### src/rtl/btn_sw_conditioner_pkg.sv
// Shared constants and helpers for the button/switch input conditioner.
package btn_sw_conditioner_pkg;

  localparam int unsigned NUM_BTNS  = 5;
  localparam int unsigned NUM_CARDS = 9;
  localparam int unsigned SW_W      = 16;

  localparam int unsigned BTN_CENTER = 0;
  localparam int unsigned BTN_TOP    = 1;
  localparam int unsigned BTN_BOTTOM = 2;
  localparam int unsigned BTN_LEFT   = 3;
  localparam int unsigned BTN_RIGHT  = 4;

  localparam logic [1:0] ST_IDLE     = 2'd0;
  localparam logic [1:0] ST_HOLD     = 2'd1;
  localparam logic [1:0] ST_WAIT_REL = 2'd2;

  function automatic logic is_onehot(input logic [NUM_CARDS-1:0] v);
    return (v != '0) && ((v & (v - NUM_CARDS'(1))) == '0);
  endfunction

  function automatic logic [3:0] onehot_index(input logic [NUM_CARDS-1:0] v);
    logic [3:0] idx;
    idx = '0;
    for (int unsigned i = 0; i < NUM_CARDS; i++) begin
      if (v[i]) idx = 4'(i);
    end
    return idx;
  endfunction

endpackage

### src/rtl/btn_sw_conditioner_if.sv
// Board-side inputs and FSM-side card handshake of the input conditioner.
interface btn_sw_conditioner_if;
  import btn_sw_conditioner_pkg::*;

  logic [NUM_BTNS-1:0]  btn_raw;
  logic [SW_W-1:0]      sw_raw;
  logic [NUM_CARDS-1:0] hand_mask;
  logic [NUM_BTNS-1:0]  btn_pulse;
  logic                 card_valid;
  logic [NUM_CARDS-1:0] card_onehot;
  logic [3:0]           card_num;
  logic                 card_ack;
  logic                 sel_error;

  modport master (
    output btn_raw, sw_raw, hand_mask, card_ack,
    input  btn_pulse, card_valid, card_onehot, card_num, sel_error
  );

  modport slave (
    input  btn_raw, sw_raw, hand_mask, card_ack,
    output btn_pulse, card_valid, card_onehot, card_num, sel_error
  );

endinterface

### src/rtl/btn_sw_conditioner_debounce_cell.sv
// Two-flop synchroniser plus run-length debouncer for a WIDTH-bit group
// sharing one counter; the stable value changes after DEBOUNCE_CYCLES equal samples.
module debounce_cell #(
  parameter int unsigned WIDTH           = 1,
  parameter int unsigned DEBOUNCE_CYCLES = 1000000,
  parameter int unsigned CNT_W           = 20
) (
  input  logic             clk,
  input  logic             reset_n,
  input  logic [WIDTH-1:0] raw_i,
  output logic [WIDTH-1:0] stable_o
);

  logic [WIDTH-1:0] sync1_q, sync1_d;
  logic [WIDTH-1:0] sync2_q, sync2_d;
  logic [WIDTH-1:0] last_q, last_d;
  logic [WIDTH-1:0] stable_q, stable_d;
  logic [CNT_W-1:0] cnt_q, cnt_d;
  logic [CNT_W-1:0] run_len;

  always_comb begin
    sync1_d  = raw_i;
    sync2_d  = sync1_q;
    last_d   = sync2_q;
    stable_d = stable_q;
    cnt_d    = '0;
    // A change of the synced vector mid-run restarts the count; for a single
    // bit this can only happen by returning to the stable level.
    if (cnt_q != '0 && sync2_q != last_q) run_len = CNT_W'(1);
    else                                  run_len = cnt_q + CNT_W'(1);
    if (sync2_q != stable_q) begin
      if (run_len == CNT_W'(DEBOUNCE_CYCLES)) stable_d = sync2_q;
      else                                    cnt_d    = run_len;
    end
  end

  always_ff @(posedge clk or negedge reset_n) begin
    if (!reset_n) begin
      sync1_q  <= '0;
      sync2_q  <= '0;
      last_q   <= '0;
      stable_q <= '0;
      cnt_q    <= '0;
    end else begin
      sync1_q  <= sync1_d;
      sync2_q  <= sync2_d;
      last_q   <= last_d;
      stable_q <= stable_d;
      cnt_q    <= cnt_d;
    end
  end

  assign stable_o = stable_q;

endmodule

### src/rtl/btn_sw_conditioner.sv
// Input front end: debounced button press pulses and validated card selection
// presented to the game FSM with a valid/ack handshake.
module btn_sw_conditioner
  import btn_sw_conditioner_pkg::*;
#(
  parameter int unsigned DEBOUNCE_CYCLES = 1000000,
  parameter int unsigned CNT_W           = 20
) (
  input logic                 clk,
  input logic                 reset_n,
  btn_sw_conditioner_if.slave bus
);

  logic [NUM_BTNS-1:0]  btn_stable;
  logic [NUM_CARDS-1:0] sw_stable;
  logic                 sw_hi_unused;

  assign sw_hi_unused = ^bus.sw_raw[SW_W-1:NUM_CARDS];

  for (genvar i = 0; i < NUM_BTNS; i++) begin : g_btn
    debounce_cell #(
      .WIDTH          (1),
      .DEBOUNCE_CYCLES(DEBOUNCE_CYCLES),
      .CNT_W          (CNT_W)
    ) u_btn_db (
      .clk     (clk),
      .reset_n (reset_n),
      .raw_i   (bus.btn_raw[i]),
      .stable_o(btn_stable[i])
    );
  end

  debounce_cell #(
    .WIDTH          (NUM_CARDS),
    .DEBOUNCE_CYCLES(DEBOUNCE_CYCLES),
    .CNT_W          (CNT_W)
  ) u_sw_db (
    .clk     (clk),
    .reset_n (reset_n),
    .raw_i   (bus.sw_raw[NUM_CARDS-1:0]),
    .stable_o(sw_stable)
  );

  logic [NUM_BTNS-1:0]  btn_prev_q, btn_prev_d;
  logic [NUM_BTNS-1:0]  btn_pulse_q, btn_pulse_d;
  logic [1:0]           state_q, state_d;
  logic                 card_valid_q, card_valid_d;
  logic [NUM_CARDS-1:0] card_onehot_q, card_onehot_d;
  logic [3:0]           card_num_q, card_num_d;
  logic                 sel_error_q, sel_error_d;
  logic                 confirm;

  assign confirm = btn_pulse_q[BTN_TOP];

  always_comb begin
    btn_prev_d    = btn_stable;
    btn_pulse_d   = btn_stable & ~btn_prev_q;
    state_d       = state_q;
    card_valid_d  = card_valid_q;
    card_onehot_d = card_onehot_q;
    card_num_d    = card_num_q;
    sel_error_d   = 1'b0;
    case (state_q)
      ST_IDLE: begin
        if (confirm) begin
          if (is_onehot(sw_stable) && ((sw_stable & bus.hand_mask) != '0)) begin
            card_valid_d  = 1'b1;
            card_onehot_d = sw_stable;
            card_num_d    = onehot_index(sw_stable);
            state_d       = ST_HOLD;
          end else begin
            sel_error_d = 1'b1;
          end
        end
      end
      ST_HOLD: begin
        if (bus.card_ack) begin
          card_valid_d  = 1'b0;
          card_onehot_d = '0;
          card_num_d    = '0;
          state_d       = ST_WAIT_REL;
        end
      end
      ST_WAIT_REL: begin
        // Switch must return to all-down before a new selection is accepted.
        if (sw_stable == '0) state_d = ST_IDLE;
      end
      default: state_d = ST_IDLE;
    endcase
  end

  always_ff @(posedge clk or negedge reset_n) begin
    if (!reset_n) begin
      btn_prev_q    <= '0;
      btn_pulse_q   <= '0;
      state_q       <= ST_IDLE;
      card_valid_q  <= 1'b0;
      card_onehot_q <= '0;
      card_num_q    <= '0;
      sel_error_q   <= 1'b0;
    end else begin
      btn_prev_q    <= btn_prev_d;
      btn_pulse_q   <= btn_pulse_d;
      state_q       <= state_d;
      card_valid_q  <= card_valid_d;
      card_onehot_q <= card_onehot_d;
      card_num_q    <= card_num_d;
      sel_error_q   <= sel_error_d;
    end
  end

  assign bus.btn_pulse   = btn_pulse_q;
  assign bus.card_valid  = card_valid_q;
  assign bus.card_onehot = card_onehot_q;
  assign bus.card_num    = card_num_q;
  assign bus.sel_error   = sel_error_q;

endmodule
### src/flat_wrapper.sv
// flat-port wrapper written by rule: the top's interface ports become plain ports
module btn_sw_conditioner_flat import btn_sw_conditioner_pkg::*;
#(
  parameter int unsigned DEBOUNCE_CYCLES = 1000000,
  parameter int unsigned CNT_W           = 20
)
  (clk, reset_n, bus_btn_raw, bus_sw_raw, bus_hand_mask, bus_card_ack, bus_btn_pulse, bus_card_valid, bus_card_onehot, bus_card_num, bus_sel_error);
  btn_sw_conditioner_if bus_i ();
  input logic clk;
  input logic reset_n;
  input wire logic [$bits(bus_i.btn_raw)-1:0] bus_btn_raw;
  input wire logic [$bits(bus_i.sw_raw)-1:0] bus_sw_raw;
  input wire logic [$bits(bus_i.hand_mask)-1:0] bus_hand_mask;
  input wire logic [$bits(bus_i.card_ack)-1:0] bus_card_ack;
  output wire logic [$bits(bus_i.btn_pulse)-1:0] bus_btn_pulse;
  output wire logic [$bits(bus_i.card_valid)-1:0] bus_card_valid;
  output wire logic [$bits(bus_i.card_onehot)-1:0] bus_card_onehot;
  output wire logic [$bits(bus_i.card_num)-1:0] bus_card_num;
  output wire logic [$bits(bus_i.sel_error)-1:0] bus_sel_error;
  assign bus_i.btn_raw = bus_btn_raw;
  assign bus_i.sw_raw = bus_sw_raw;
  assign bus_i.hand_mask = bus_hand_mask;
  assign bus_i.card_ack = bus_card_ack;
  assign bus_btn_pulse = bus_i.btn_pulse;
  assign bus_card_valid = bus_i.card_valid;
  assign bus_card_onehot = bus_i.card_onehot;
  assign bus_card_num = bus_i.card_num;
  assign bus_sel_error = bus_i.sel_error;
  btn_sw_conditioner #(.DEBOUNCE_CYCLES(DEBOUNCE_CYCLES), .CNT_W(CNT_W)) u_core (.clk(clk), .reset_n(reset_n), .bus(bus_i));
endmodule
### config.mk
export PLATFORM = ihp-sg13g2
export DESIGN_NAME = btn_sw_conditioner_flat
export DESIGN_NICKNAME = d
export VERILOG_FILES = /design/src/rtl/btn_sw_conditioner_pkg.sv /design/src/rtl/btn_sw_conditioner_if.sv /design/src/rtl/btn_sw_conditioner_debounce_cell.sv /design/src/rtl/btn_sw_conditioner.sv /design/src/flat_wrapper.sv
export SDC_FILE = /design/constraint.sdc
export NUM_CORES = 1
export LEC_CHECK = 0
export BUFFER_PORTS_ARGS = -buffer_cell sg13g2_buf_2
export CORE_MARGIN = 20
export CORE_UTILIZATION = 50
export CTS_BUF_LIST = sg13g2_buf_8 sg13g2_buf_16
export DETAILED_ROUTE_END_ITERATION = 8
export PLACE_DENSITY_LB_ADDON = 0.25
export SYNTH_ARGS = -nofsm -noshare
export SYNTH_HDL_FRONTEND = slang
export SYNTH_SLANG_ARGS = --single-unit
### constraint.sdc
create_clock -name clk -period 3.95 [get_ports clk]
set_input_delay 0.5925 -clock clk [delete_from_list [all_inputs] [get_ports clk]]
set_output_delay 0.5925 -clock clk [all_outputs]
set_load 0.05 [all_outputs]
==> results of run 1 <==
-- cells in the mapped netlist, types with 2 or more instances --
cell type / number
a221oi_1: 3
and3_1: 10
a22oi_1: 6
buf_2: 15
nand3b_1: 3
or3_1: 3
nand2b_1: 6
mux2_1: 27
nand2_1: 71
nand4_1: 38
xor2_1: 72
nor2_1: 113
buf_8: 2
buf_1: 49
or2_1: 8
nor4_1: 38
and4_1: 11
nor2b_1: 17
xnor2_1: 63
o21ai_1: 25
nand3_1: 36
and2_1: 21
nor3_1: 40
a21oi_1: 28
buf_4: 6
inv_1: 33
a21o_1: 6
or4_1: 4
nor4_2: 6
dfrbpq_1: 202
-- routing by layer --
metal	vias up	GRT usage, %	wire length, um	part of all wire, %
Metal5	-	0	0	0
Metal4	0	0	242	0.95
Metal3	68	10.57	11300	45
Metal2	3019	15.75	13830	55
Metal1	3530	-	-	-
-- flip-flops by register name (all words and copies together), names as in the netlist, 3 cells and up --
signal	cells
u_core.g_btn.u_btn_db.cnt_q	100
u_core.g_btn.u_btn_db.sync1_q	5
u_core.g_btn.u_btn_db.last_d	5
u_core.btn_prev_q	5
u_core.g_btn.u_btn_db.stable_o	5
u_core.g_btn.u_btn_db.last_q	5
u_core.u_sw_db.stable_o	9
u_core.u_sw_db.cnt_q	20
u_core.bus.btn_pulse	5
u_core.bus.card_num	3
u_core.u_sw_db.sync1_q	9
u_core.bus.card_onehot	9
u_core.u_sw_db.last_d	9
u_core.u_sw_db.last_q	9
-- kinds of logic after synthesis --
family | Yosys count | share of synthesized area (%)
DFF | 202 | 55.70
AOI/OAI and AO/OA | 68 | 3.747
muxes | 27 | 2.758
buffers and inverters | 106 | 4.790
and+or+nand+nor | 427 | 21.97
xor gates and xnor gates | 135 | 11.03
-- worst paths after layout --
kind | startpoint | end | slack [ps] | depth (start not counted)
worst max-delay path | u_core.u_sw_db.stable_o[5] | u_core.bus.card_onehot[7] | 2030 | 7
worst min-delay path | u_core.u_sw_db.sync1_q[8] | u_core.u_sw_db.last_d[8] | 190 | 0
worst max register to register | u_core.u_sw_db.stable_o[5] | u_core.bus.card_onehot[7] | 2030 | 7
worst min register to register | u_core.u_sw_db.sync1_q[8] | u_core.u_sw_db.last_d[8] | 190 | 0
max in group asynchronous | reset_n | u_core.g_btn[4].u_btn_db.cnt_q[18] | 2410 | 5
min in group asynchronous | reset_n | u_core.bus.card_onehot[1] | 550 | 1
-- worst max-delay path: cells and delay by family (launching register included) --
| family | cells | cell delay [ps] |
|---|---|---|
| AOI/OAI and AO/OA | 3 | 410 |
| buffers and inverters | 1 | 250 |
| DFF | 1 | 260 |
| muxes | 1 | 180 |
| and+or+nand+nor | 2 | 710 |
-- area by class of cell --
cell class	count	area, sq um
inverter	33	179.6
timing repair buffer	91	745.7
sequential	202	9896
multi-input combinational	657	7018
fill	1824	15580
clock buffer	34	1433
-- where the power goes --
part / internal [W] / switching [W]
Clock: 0.00115 / 0.000587
Combinational: 0.0000488 / 0.0000823
Sequential: 0.00280 / 0.0000278
Total: 0.00400 / 0.000697
-- per-stage QoR --
stage	instance area, sq um	setup slack (ps)	std cells	hold WS (ps)
2_1_floorplan	17760	2436	965	183.6
3_3_place_gp	17840	2069	983	184.2
3_5_place_dp	17840	2059	983	185.3
4_1_cts	19270	2047	1017	192.6
5_1_grt	19270	1800	1017	193.5
6_report	19270	2027	1017	192.4
==> summary.md, run 1 <==
| Metric | Value |
|---|---|
| Status | `completed` |
| Peak Freq | `520.1 MHz` |
| CP max FO | `8` |
| Die extent in y | `228.5 um` |
| Post-CTS Setup Inserts | `0` |
| Initial antenna violation count | `0` |
| Die width | `228.5 um` |
| Syn Std Cell Area | `0.01776 sq mm` |
| Commonest cells after routing, fill and taps aside | `dfrbpq_1 (202), nor2_1 (113), xor2_1 (72)` |
| Synth Register Bits | `202` |
| Syn Nets | `998` |
| Leak Pwr | `1086 nW` |
| Synth Instances | `965` |
| GRT overflow | `0` |
| Final total power | `0.004697 W` |
| WL/cell | `24.95 um` |
| DRT antenna net count | `0` |
| RSZ-0062 raised after global routing | `false` |
| Maxcap violations | `0` |
| Crit. End Element | `flip-flop` |
| Tap Count | `0` |
| First-pass GRT wire length | `41620 um` |
| Post-layout util | `55.30%` |
| Die ar. | `0.05221 sq mm` |
| Deepest clock path buffer count | `3` |
| Synth Warn # | `1` |
| CTS sink count | `202` |
| Mean Syn Cell Area | `18.41 sq um` |
| DP HPWL | `18300 um` |
| Synth-to-Final Area Change | `8.488%` |
| Vias per cell | `6.506` |
| # diodes | `0` |
| Pwr per Cell Area | `243.7 mW/mm^2` |
| Max VDD drop | `0.002889 V` |
| Worst-path clk slew | `30 ps` |
| Worst-Margin Slew | `408.7 ps` |
| Hold_buf cts | `0` |
| Share of the synthesized area in the top cell type | `55.70%` |
| Final slew viol count | `0` |
| Worst Path Required | `4130 ps` |
| Slew HR | `83.70%` |
| Routed WL | `25370 um` |
| Hold Violations, Final | `0` |
| Core box area | `0.03485 sq mm` |
| Most common cell after layout, fill and taps aside | `dfrbpq_1` |
| Port buffer count | `45` |
| Yosys cell types | `33` |
| Share of cells above drive strength 1 | `8.751%` |
| Starting Density | `50.97%` |
| Final min period | `1923 ps` |
| Area leader, netlist | `dfrbpq_1` |
| FP Rows | `49` |
| # setup viols final | `0` |
| Worst path cell trace | `nor4_1, a21o_1, a22oi_1, o21ai_1, nand3_1, buf_1, mux2_1` |
| Vias | `6617` |
| CTS root buffer | `buf_8` |
| Worst Setup Start Kind | `flip-flop` |
| Num CTS Buffers | `31` |
| Critical path type | `reg -> reg` |
| Period utilization | `48.67%` |
| Fin nets | `1049` |
| CP max stage delay | `370 ps` |
| Worst Skew | `7.888 ps` |
| All-Layer GR Usage | `6.444%` |
| Clock latency on the worst-skew pair | `300 ps` |
| Post-cts resize count | `0` |
| Vias in the first global route | `6898` |
| Worst hold path type | `reg -> reg` |
| H-Tree Depth | `2` |
| GP Congestion | `0.4631` |
| Top Ports | `53` |
| Drt first pass iters | `4` |
| Synth Flop Type | `dfrbpq_1` |
| Largest net degree at the start of global routing | `9` |
| Synth top area cells | `dfrbpq_1 (56%), xor2_1 (5.9%), xnor2_1 (5.1%)` |
| Worst EP arrival | `2100 ps` |
| DRC Markers | `0` |
| 1st-iter DRT viols | `235` |
| Pins over their fanout limit | `0` |
| TritonCTS clock tree | `done` |
| Setup TNS | `0 ps` |
| Sequential share of the synthesized area | `55.70%` |
| CP max stage cell | `nor4_1` |
(Power assumes the default switching activity.)
==> run 2: changes to the inputs <==
==> constraint.sdc (replaced) <==
create_clock -name clk -period 1.8 [get_ports clk]
set_input_delay 0.27 -clock clk [delete_from_list [all_inputs] [get_ports clk]]
set_output_delay 0.27 -clock clk [all_outputs]
set_load 0.05 [all_outputs]
==> summary.md, run 2 (synthesis gave the netlist of run 1 again) <==
| Metric | Value |
|---|---|
| Worst setup path start | `u_core.u_sw_db.cnt_q[0]` |
| Num CTS Buffers | `31` |
| Crit. End Element | `flip-flop` |
| Design Area, Final | `0.01957 sq mm` |
| Final min period | `1633 ps` |
| Final slew viol count | `0` |
| Period utilization | `90.73%` |
| Starting Density | `50.97%` |
| Commonest cells after routing, fill and taps aside | `dfrbpq_1 (202), nor2_1 (113), buf_1 (75)` |
| H-Tree Depth | `2` |
| Core box area | `0.03485 sq mm` |
| Die extent in y | `228.5 um` |
| Largest register FFs | `100` |
| Leak Pwr | `1069 nW` |
| Pwr per Cell Area | `524.7 mW/mm^2` |
| Top Ports | `53` |
| Sequential Area | `0.009896 sq mm` |
| Fin nets | `1084` |
| CP endpoint | `u_core.u_sw_db.stable_o[5]` |
| Post-layout util | `56.15%` |
| CTS sink count | `202` |
| Drt first pass iters | `4` |
| DP Area | `0.01813 sq mm` |
| All-Layer GR Usage | `6.417%` |
| TritonCTS clock tree | `done` |
| Post-CTS Setup Inserts | `0` |
| Vias | `6607` |
| Worst r2r dst | `u_core.u_sw_db.stable_o[5]` |
| Worst-path clk slew | `30 ps` |
| Max VDD drop | `0.01182 V` |
| Setup TNS | `0 ps` |
| Biggest regs | `u_core.g_btn.u_btn_db.cnt_q (100), u_core.u_sw_db.cnt_q (20)` |
| Hold_buf cts | `0` |
| Worst Path Required | `1980 ps` |
| Initial antenna violation count | `0` |
| # setup viols final | `0` |
| Worst-Margin Slew | `371.0 ps` |
| Die width | `228.5 um` |
| DP HPWL | `18670 um` |
| Post-cts resize count | `0` |
| Critical path type | `reg -> reg` |
| FP Rows | `49` |
| Status | `completed` |
| Routed WL | `24840 um` |
| DRT antenna net count | `0` |
| Slew HR | `85.20%` |
| DRC Markers | `0` |
| Fillers | `1818` |
| Hold Violations, Final | `0` |
| Share of cells above drive strength 1 | `8.840%` |
| Worst Skew | `7.870 ps` |
| 1st-iter DRT viols | `247` |
| Port buffer count | `45` |
| R2R setup slack | `170 ps` |
| Pins over their fanout limit | `0` |
| Clock latency on the worst-skew pair | `300 ps` |
| Worst EP arrival | `1810 ps` |
| # diodes | `0` |
| Die ar. | `0.05221 sq mm` |
| Worst r2r src | `u_core.u_sw_db.cnt_q[0]` |
| Top reg by flops | `u_core.g_btn.u_btn_db.cnt_q` |
| Min setup slack post-route | `166.8 ps` |
| Reg2Reg Depth | `7` |
| Peak Freq | `612.3 MHz` |
| Largest net degree at the start of global routing | `9` |
| Dpl ws | `174.4 ps` |
| Worst hold path type | `in -> reg` |
| RSZ-0062 raised after global routing | `false` |
| CP max FO | `8` |
| WL/cell | `23.62 um` |
| CTS root buffer | `buf_8` |
| First-pass GRT wire length | `41400 um` |
| Worst Setup Start Kind | `flip-flop` |
| Tap Count | `0` |
| Maxcap violations | `0` |
| Multi-input gate area | `0.007018 sq mm` |
| Vias in the first global route | `6929` |
| Most common cell after layout, fill and taps aside | `dfrbpq_1` |
| GP Congestion | `0.4631` |
| Synth-to-Final Area Change | `10.15%` |
| GRT overflow | `0` |
| Vias per cell | `6.280` |
| Deepest clock path buffer count | `3` |
## run 2: cell types whose count changed in the layout (fill, tap and decap cells not counted)
| cell | delta |
|---|---|
| buf_4 | +1 |
| buf_1 | +31 |
| buf_8 | +2 |
| buf_2 | +1 |
## run 2: cell type report
class                   count  share of cell area, %
flip-flops and latches    202                  50.57
multi-input cells         657                  35.86
clock buffers              34                  7.325
repair buffers            126                  5.322
inverters                  33                 0.9179
## run 2: where the power goes
part / internal, W / switching, W
clock: 0.00253 / 0.00124
combinational: 0.000119 / 0.000184
sequential: 0.00614 / 0.0000566
## run 2: per-stage QoR
stage	hold slack, ps	cells	total power (W)
4_1_cts	36.70	1052	0.01035
6_report	59.53	1052	0.01027
3_5_place_dp	184.2	1018	0.006554
2_1_floorplan	183.6	965	0.006425
5_1_grt	20.09	1052	0.01054
3_3_place_gp	184.0	1018	0.006550
## run 2: metal layers
layer	GRT usage [%]	part of all wire [%]	vias to the layer above	routed length [um]
Metal5	0	0.012	-	3
Metal4	0.01693	1.5	2	364
Metal3	10.50	44	64	11030
Metal2	15.70	54	2946	13450
Metal1	-	-	3595	-
## run 2: worst min-delay path by stage
stage	from	end	slack [ps]	cells past startpoint
floorplan	u_core.g_btn[0].u_btn_db.sync1_q	u_core.g_btn[0].u_btn_db.last_d	180	0
global placement	u_core.g_btn[4].u_btn_db.sync1_q	u_core.g_btn[4].u_btn_db.last_d	180	0
detailed placement	u_core.g_btn[4].u_btn_db.sync1_q	u_core.g_btn[4].u_btn_db.last_d	180	0
CTS	bus_btn_raw[2]	u_core.g_btn[2].u_btn_db.sync1_q	40	1
global route	bus_btn_raw[2]	u_core.g_btn[2].u_btn_db.sync1_q	20	1
finish	bus_btn_raw[2]	u_core.g_btn[2].u_btn_db.sync1_q	60	1
## run 2: critical path, cell delays in order, from the launching register on
cell and delay (ps):
dfrbpq_1 250, and4_1 210, nand3_1 230, nor2_1 190, mux2_1 210, nand3b_1 70
buf_2 160, mux2_1 190
==> run 3: changes to the inputs <==
--- a/config.mk
+++ b/config.mk
@@ -10,7 +10,7 @@
 export CORE_UTILIZATION = 50
 export CTS_BUF_LIST = sg13g2_buf_8 sg13g2_buf_16
 export DETAILED_ROUTE_END_ITERATION = 8
-export PLACE_DENSITY_LB_ADDON = 0.25
+export PLACE_DENSITY = 0.81
 export SYNTH_ARGS = -nofsm -noshare
 export SYNTH_HDL_FRONTEND = slang
 export SYNTH_SLANG_ARGS = --single-unit
==> summary.md, run 3 (synthesis gave the netlist of run 1 again) <==
| Metric | Value |
|---|---|
| Die ar. | `0.05221 sq mm` |
| Synth-to-Final Area Change | `10.20%` |
| Die width | `228.5 um` |
| Vias in the first global route | `6883` |
| Pwr per Cell Area | `524.6 mW/mm^2` |
| CP max stage delay | `310 ps` |
| Vias per cell | `6.414` |
| Share of cells above drive strength 1 | `8.935%` |
| Core box area | `0.03485 sq mm` |
| Worst path depth | `6` |
| Tap Count | `0` |
| GRT overflow | `0` |
| Worst hold slack | `62.08 ps` |
| Routed WL | `25280 um` |
| Die extent in y | `228.5 um` |
| DRC Markers | `0` |
| Setup TNS | `0 ps` |
| Initial antenna violation count | `0` |
| RSZ-0062 raised after global routing | `false` |
| Worst-Margin Slew | `420.3 ps` |
| CP max FO | `5` |
| # diodes | `0` |
| Maxcap violations | `0` |
| Commonest cells after routing, fill and taps aside | `dfrbpq_1 (202), nor2_1 (113), buf_1 (74)` |
| First-pass GRT wire length | `41690 um` |
| Buf+Inv Stages, Crit Path | `0` |
| 1st-iter DRT viols | `443` |
| Reg2Reg Depth | `6` |
| Leak Pwr | `1083 nW` |
| Layout Cells excl Fill | `1052` |
| Peak Freq | `617.0 MHz` |
| Hold Violations, Final | `0` |
| Post-layout util | `56.17%` |
| Metal4 WL | `578 um` |
| Worst Skew | `10.10 ps` |
| Max VDD drop | `0.007450 V` |
| Drt first pass iters | `4` |
| Worst Path Required | `1970 ps` |
| Placed cells | `1016` |
| H-Tree Depth | `2` |
| Starting Density | `50.97%` |
| Worst-path clk slew | `30 ps` |
| Final slew viol count | `0` |
| # setup viols final | `0` |
| FP Rows | `49` |
| Worst path cell trace | `nand4_1, nor4_2, a22oi_1, or4_1, o21ai_1, nor2_1` |
| Dpl ws | `154.3 ps` |
| Vias | `6748` |
| Port buffer count | `45` |
| CTS sink count | `202` |
| CP max stage cell | `nor4_2` |
| All-Layer GR Usage | `6.447%` |
| Status | `completed` |
| CTS root buffer | `buf_8` |
| Metal3 WL | `11150 um` |
| Worst hold path type | `in -> reg` |
| Most common cell after layout, fill and taps aside | `dfrbpq_1` |
| Final min period | `1621 ps` |
| Critical path type | `reg -> reg` |
| TritonCTS clock tree | `done` |
| Worst Hold Depth | `1` |
| Top reg by flops | `u_core.g_btn.u_btn_db.cnt_q` |
| Top Ports | `53` |
| Period utilization | `90.04%` |
| Worst EP arrival | `1790 ps` |
| DRT Metal2 WL | `13550 um` |
| Deepest clock path buffer count | `3` |
| Slew HR | `83.24%` |
| Worst Setup Start Kind | `flip-flop` |
| Num CTS Buffers | `31` |
| Fin nets | `1084` |
| DRT antenna net count | `0` |
| Fillers | `1757` |
| Crit. End Element | `flip-flop` |
| Pins over their fanout limit | `0` |
| Largest register FFs | `100` |
| Min setup slack post-route | `179.2 ps` |
| Largest net degree at the start of global routing | `9` |
| WL/cell | `24.03 um` |
| GP Congestion | `0.4829` |
| Biggest regs | `u_core.g_btn.u_btn_db.cnt_q (100), u_core.u_sw_db.cnt_q (20)` |
| Cell family with most CP delay | `simple AND/OR/NAND/NOR gates` |
| DP HPWL | `18570 um` |
| Clock latency on the worst-skew pair | `300 ps` |
## run 3: changes by cell type in the layout (fill, tap and decap cells not counted)
cell | before | now
buf_16 | 29 | 30
buf_2 | 48 | 50
buf_1 | 75 | 74
buf_8 | 7 | 5
## run 3: worst paths after layout
path / slack [ps] / startpoint / end
worst max-delay path: 180 / u_core.g_btn[4].u_btn_db.cnt_q[1] / u_core.g_btn[4].u_btn_db.cnt_q[6]
worst min-delay path: 60 / bus_btn_raw[1] / u_core.g_btn[1].u_btn_db.sync1_q
worst max register to register: 180 / u_core.g_btn[4].u_btn_db.cnt_q[1] / u_core.g_btn[4].u_btn_db.cnt_q[6]
worst min register to register: 190 / u_core.g_btn[3].u_btn_db.sync1_q / u_core.g_btn[3].u_btn_db.last_d
max in group asynchronous: 970 / reset_n / u_core.u_sw_db.sync1_q[1]
min in group asynchronous: 380 / reset_n / u_core.u_sw_db.cnt_q[2]
## run 3: final cells by class
class | count | area (sq um) | share of cell area [%]
sequential | 202 | 9896 | 50.55
clock buffer | 34 | 1433 | 7.322
inverter | 33 | 179.6 | 0.9175
multi-input combinational | 657 | 7018 | 35.85
timing repair buffer | 126 | 1051 | 5.366
## run 3: timing repair
action / 4_1_cts / 5_1_grt
setup buffers: 0 / 2
hold buffers: 0 / 0
setup endpoints to repair: 0 / 4
gates resized for setup: 0 / 1
## run 3: metal layers
layer   up-vias  part of all wire, %  GRT usage (%)
Metal1     3600                    -              -
Metal2     3015                   54          16.29
Metal5        -                    0              0
Metal3      133                   44          10.16
Metal4        0                  2.3              0
## run 3: power breakdown
group          switching [W]  internal [W]  total (W)
logic               0.000184      0.000118   0.000302
registers          0.0000565       0.00614    0.00620
clock network        0.00124       0.00253    0.00377
## run 3: through the flow
stage               area (sq um)  total power, W
floorplan                  17760        0.006425
global placement           18130        0.006538
detailed placement         18130        0.006546
CTS                        19560         0.01032
global route               19580         0.01052
finish                     19580         0.01027
